`config.mk`:
```
export PLATFORM = asap7
export DESIGN_NAME = neuron_accum
export DESIGN_NICKNAME = d
export VERILOG_FILES = /design/src/rtl/nn_pkg.sv /design/src/rtl/sat_add.sv /design/src/rtl/neuron_accum.sv
export SDC_FILE = /design/constraint.sdc
export NUM_CORES = 1
export LEC_CHECK = 0
export BUFFER_PORTS_ARGS = -buffer_cell BUFx2_ASAP7_75t_R
export CORE_MARGIN = 1
export CORE_UTILIZATION = 53
export CORNER = BC
export CTS_CLUSTER_SIZE = 25
export DETAILED_ROUTE_END_ITERATION = 16
export PLACE_DENSITY = 0.81
export SYNTH_ARGS = -nofsm -noshare
export SYNTH_HDL_FRONTEND = slang
export SYNTH_SLANG_ARGS = --single-unit
```
`constraint.sdc`:
```
# times in ps, capacitances in fF
create_clock -name sync_clk -period 620 [get_ports sync_clk]
set_input_delay 124 -clock sync_clk [delete_from_list [all_inputs] [get_ports sync_clk]]
set_output_delay 124 -clock sync_clk [all_outputs]
set_load 0.5 [all_outputs]
```
`src/rtl/nn_pkg.sv`:
```
// Shared definitions for the neuron accumulator: default widths and FSM state encoding.
package nn_pkg;

  localparam int NN_ACC_W = 8;
  localparam int NN_PACK  = 6;
  localparam int NN_Y_W   = 4;

  typedef enum logic {
    FILL = 1'b0,
    HOLD = 1'b1
  } state_e;

endpackage

```
`src/rtl/sat_add.sv`:
```
// Signed W-bit adder that clamps to the representable range instead of wrapping.
module sat_add #(
  parameter int W = 8
) (
  input  logic signed [W-1:0] a,
  input  logic signed [W-1:0] b,
  output logic signed [W-1:0] sum
);

  logic signed [W:0] full;

  localparam logic signed [W-1:0] MAX_VAL = {1'b0, {(W-1){1'b1}}};
  localparam logic signed [W-1:0] MIN_VAL = {1'b1, {(W-1){1'b0}}};

  always_comb begin
    full = {a[W-1], a} + {b[W-1], b};
    sum  = full[W-1:0];
    // Overflow shows up as disagreement between the guard bit and the result sign.
    if (full[W] != full[W-1]) begin
      sum = full[W] ? MIN_VAL : MAX_VAL;
    end
  end

endmodule

```
`src/rtl/neuron_accum.sv`:
```
// Accumulates signed partial dot products per neuron, adds bias, and packs sign activations into words.
// Optional debug outputs sum_valid/sum_o are enabled with NEURON_SUM_DBG_EN.
module neuron_accum
  import nn_pkg::*;
#(
  parameter int ACC_W = NN_ACC_W,
  parameter int PACK  = NN_PACK
) (
  input  logic                     sync_clk,
  input  logic                     rst,
  input  logic                     in_valid,
  output logic                     in_ready,
  input  logic signed [NN_Y_W-1:0] y_ij,
  input  logic                     in_last,
  input  logic signed [ACC_W-1:0]  bias,
  input  logic                     flush,
  output logic                     out_valid,
  input  logic                     out_ready,
  output logic [PACK-1:0]          act_word,
  output logic [2:0]               act_cnt
`ifdef NEURON_SUM_DBG_EN
  ,
  output logic                     sum_valid,
  output logic signed [ACC_W-1:0]  sum_o
`endif
);

  localparam logic [2:0]              PACK_CNT = 3'(PACK);
  localparam logic signed [ACC_W-1:0] ZERO     = '0;

  state_e                  state_q, state_d;
  logic signed [ACC_W-1:0] acc_q, acc_d;
  logic [PACK-1:0]         pack_q, pack_d;
  logic [2:0]              cnt_q, cnt_d;

  logic signed [ACC_W-1:0] y_ext;
  logic signed [ACC_W-1:0] acc_plus_y;
  logic signed [ACC_W-1:0] sum;
  logic [PACK-1:0]         act_vec;
  logic                    accept;
  logic                    latch;
  logic                    act_bit;

  assign y_ext   = {{(ACC_W-NN_Y_W){y_ij[NN_Y_W-1]}}, y_ij};
  assign act_bit = (sum >= ZERO);
  assign act_vec = {{(PACK-1){1'b0}}, act_bit};

  sat_add #(.W(ACC_W)) u_acc_add (
    .a   (acc_q),
    .b   (y_ext),
    .sum (acc_plus_y)
  );

  sat_add #(.W(ACC_W)) u_bias_add (
    .a   (acc_plus_y),
    .b   (bias),
    .sum (sum)
  );

  assign in_ready  = (state_q == FILL);
  assign out_valid = (state_q == HOLD);
  assign accept    = in_valid && in_ready;
  assign act_word  = pack_q;
  assign act_cnt   = cnt_q;

  always_comb begin
    state_d = state_q;
    acc_d   = acc_q;
    pack_d  = pack_q;
    cnt_d   = cnt_q;
    latch   = 1'b0;
    case (state_q)
      FILL: begin
        if (accept) begin
          if (in_last) begin
            latch  = 1'b1;
            acc_d  = '0;
            pack_d = pack_q | (act_vec << cnt_q);
            cnt_d  = cnt_q + 3'd1;
          end else begin
            acc_d = acc_plus_y;
          end
        end
        // A flush on the same beat as the last activation still sees the updated count.
        if (latch && (cnt_d == PACK_CNT)) begin
          state_d = HOLD;
        end else if (flush && (cnt_d != 3'd0)) begin
          state_d = HOLD;
        end
      end
      HOLD: begin
        if (out_ready) begin
          state_d = FILL;
          pack_d  = '0;
          cnt_d   = '0;
        end
      end
      default: state_d = FILL;
    endcase
  end

  always_ff @(posedge sync_clk) begin
    if (rst) begin
      state_q <= FILL;
      acc_q   <= '0;
      pack_q  <= '0;
      cnt_q   <= '0;
    end else begin
      state_q <= state_d;
      acc_q   <= acc_d;
      pack_q  <= pack_d;
      cnt_q   <= cnt_d;
    end
  end

`ifdef NEURON_SUM_DBG_EN
  logic                    sum_valid_q, sum_valid_d;
  logic signed [ACC_W-1:0] sum_q, sum_d;

  always_comb begin
    sum_valid_d = latch;
    sum_d       = latch ? sum : sum_q;
  end

  always_ff @(posedge sync_clk) begin
    if (rst) begin
      sum_valid_q <= 1'b0;
      sum_q       <= '0;
    end else begin
      sum_valid_q <= sum_valid_d;
      sum_q       <= sum_d;
    end
  end

  assign sum_valid = sum_valid_q;
  assign sum_o     = sum_q;
`endif

endmodule

```
==> reports/metrics.yaml <==
route:
  m2_length_um: 161
  drc_errors: 0
  ant_nets: 0
  drtIter0Drc: 33
  drt-vias-per-instance: 6.59
  post_drt_wl_per_cell_um: 1.50
  drt_pre_antenna_iters: 3
  wirelength_um: 391
  wl_m3_um: 180
  wl_m4_um: 34
  via_count: 1714
  routed.top_layer: "M5"
synthesis:
  synth_nets: 211
  syn_avg_cell_area_sq_um: 0.120
  yosysSeqAreaShare_pct: 23.0
  syn_area_sq_um: 22.8
  ys_seq_elements: 18
  synthCells: 191
  synth_cell_type_count: 39
  ys_warn_count: 1
setup_path:
  path_cells: "BUFx2 -> INVx1 -> AO22x2 -> OA211x2 -> AND3x1 -> OA21x2 -> AOI21x1 -> FAx1 -> NAND2x2 -> OA21x2 -> OA211x2 -> AO21x1 -> MAJx2 -> MAJx2 -> OA31x2 -> AND5x1 -> OA21x2"
  path_max_fanout: 12
  cpLargestDelayFamily: "compound AO/OA/AOI/OAI gates"
  max_stage_delay_ps: 116
  end_kind: "register"
  startpoint_type: "input port"
  critPathKind: "in2reg"
  critPathRequiredTime_ps: 647
  worst-endpoint-arrival_ps: 565
  path_buf_inv: 2
  path_common_cell: "OA21x2"
  cp_slowest_cell: "FAx1"
die:
  core_area_sq_um: 42.3
  rows: 24
  die_h_um: 8.57
  io_pins: 29
  dieArea_sq_um: 73.4
  die_w_um: 8.57
  initial_core_util_pct: 54.0
status:
  status: "completed"
pwr:
  comb_power_share_pct: 45.3
  cellLeakagePower_nw: 15.7
  power_density_nw_per_um2: 5500
  swShare_pct: 36.0
  power.total_mw: 0.140
  ir_worst_vdd_mv: 1.26
  intPower_mw: 0.0898
  switchingPower_mw: 0.0505
  sequentialPowerShare_pct: 36.9
  clkPwrFrac_pct: 17.8
cts:
  cts_setup_buffers: 0
  cts_buffer_depth: 2
  cts_resized: 0
  h-tree-depth: 1
  cts_tree: "done"
  clk_latency_ps: 34
  path_clk_slew_ps: 25
  numCtsBuffers: 3
  cts_root_buf: "BUFx2"
  holdBufCountCts: 0
  cts.sinks: 18
cells_and_area:
  layout_common_cells: "31 x BUFx2, 27 x INVx1, 18 x DFFHQNx1"
  area_growth_pct: 11.7
  post-route-util_pct: 60.3
  layout_commonest_cell: "BUFx2"
  layout-drive-gt1-share_pct: 39.6
  finalNetCount: 233
  n_antenna_cell: 0
sta:
  setup_viol: 0
  drv_slew: 0
  rsz0062_at_grt: "false"
  fin_worst_skew_ps: 2.75
  min_period_ps: 538
  finalHoldViolCount: 0
  max_slew_margin_pct: 59.1
  setup_ws_ps: 82.2
  fmax_mhz: 1860
  fin_crit_sh_pct: 86.7
  setup_tns_ps: 0
  worst_slew_pin_slew_ps: 131
global_route:
  grt_usage_pct: 6.73
  grt_start_max_net_pins: 13
  grt_overflow: 0
  grt_pass1_vias: 1569
  grt_pass1_wl_um: 669
placement:
  hpwl_um: 319
  place_congestion: 0.494
  post-place-ws_ps: 42.3
  portBuffers: 28
min_path:
  hp-class: "reg2reg"
flow_run:
  maxCapViolCount: 0
==> per-stage QoR <==
step           cell area [sq um]  hold slack, ps  cells
2_1_floorplan               22.8            42.7    191
5_1_grt                     25.5            47.0    260
6_report                    25.5            44.5    260
3_5_place_dp                25.2            43.6    256
4_1_cts                     25.5            44.5    260
3_3_place_gp                25.2            43.3    256
==> power by group through the flow <==
stage	Sequential [mW]	Clock [mW]	Combinational, mW
after global placement	0.0536	0	0.0630
after global routing	0.0522	0.0266	0.0660
final	0.0519	0.0250	0.0635
after floorplan	0.0507	0	0.0607
after CTS	0.0519	0.0252	0.0635
after detailed placement	0.0537	0	0.0632
==> layer usage <==
metal  vias up  GRT usage (%)
M3          93           12.2
M1         702              -
M2         902           16.2
M4          17           2.19
M7           -              0
M6           0              0
M5           0           2.07
==> final cells by class <==
class                           instances  area [sq um]
Fill cell                             232          16.8
Multi-Input combinational cell        133          15.2
Inverter                               29          1.31
Clock buffer                            4         0.335
Sequential cell                        18          5.25
Timing Repair Buffer                   28          2.04
Tap cell                               48          1.40
==> flip-flops by register name, indices dropped and copies added (netlist names) <==
name,count
acc_q,8
act_word,6
act_cnt,3
out_valid,1
==> worst paths after layout <==
| kind | slack, ps | from | endpoint | depth (start not counted) |
|---|---|---|---|---|
| max | 82 | y_ij[2] | act_word[3]$_SDFFE_PP0P_ | 17 |
| min | 44 | act_word[5]$_SDFFE_PP0P_ | act_word[5]$_SDFFE_PP0P_ | 2 |
| max reg2reg | 132 | acc_q[1]$_SDFFE_PP0P_ | act_word[3]$_SDFFE_PP0P_ | 16 |
| min reg2reg | 44 | act_word[5]$_SDFFE_PP0P_ | act_word[5]$_SDFFE_PP0P_ | 2 |
==> kinds of logic (layout without fill, tap and decap cells) <==
group | Yosys count | in the layout | share of synthesized area, %
AOI/OAI and AO/OA | 61 | 61 | 32.4
and+or+nand+nor | 57 | 57 | 23.7
buffers and inverters | 40 | 61 | 10.6
DFF | 18 | 18 | 23.0
xor gates and xnor gates | 9 | 9 | 6.32
adders and majority gates | 6 | 6 | 4.08
==> cell usage after synthesis (all sizes together) <==
| cell | count | area [sq um] |
|---|---|---|
| AO211 | 1 | 0.233 |
| AO21 | 8 | 0.700 |
| OAI21 | 6 | 0.700 |
| FA | 2 | 0.408 |
| AOI22 | 4 | 0.583 |
| AOI211 | 3 | 0.525 |
| AO22 | 4 | 0.539 |
| MAJ | 4 | 0.525 |
| AO32 | 5 | 0.583 |
| AO221 | 1 | 0.146 |
| BUF | 11 | 1.11 |
| OR4 | 2 | 0.204 |
| AND3 | 8 | 0.700 |
| INV | 29 | 1.31 |
| AND4 | 4 | 0.408 |
| OA21 | 17 | 1.74 |
| OR3 | 6 | 0.539 |
| XNOR2 | 7 | 1.12 |
| AO31 | 1 | 0.233 |
| DFFHQN | 18 | 5.25 |
| NOR2 | 11 | 0.962 |
| OAI22 | 1 | 0.146 |
| AND5 | 2 | 0.233 |
| AND2 | 8 | 0.758 |
| OA211 | 6 | 0.700 |
| XOR2 | 2 | 0.321 |
| NAND2 | 14 | 1.28 |
| AOI21 | 3 | 0.350 |
| OA31 | 1 | 0.219 |
| NOR3 | 1 | 0.160 |
| NAND3 | 1 | 0.160 |
==> tightest hold or removal path, delay by kind of cell (launching register included) <==
| family | cells | cell delay [ps] |
|---|---|---|
| AO/OA/AOI/OAI | 1 | 14 |
| buffers and inverters | 1 | 7 |
| flip-flops | 1 | 37 |
Power figures use the tool's default switching activity.
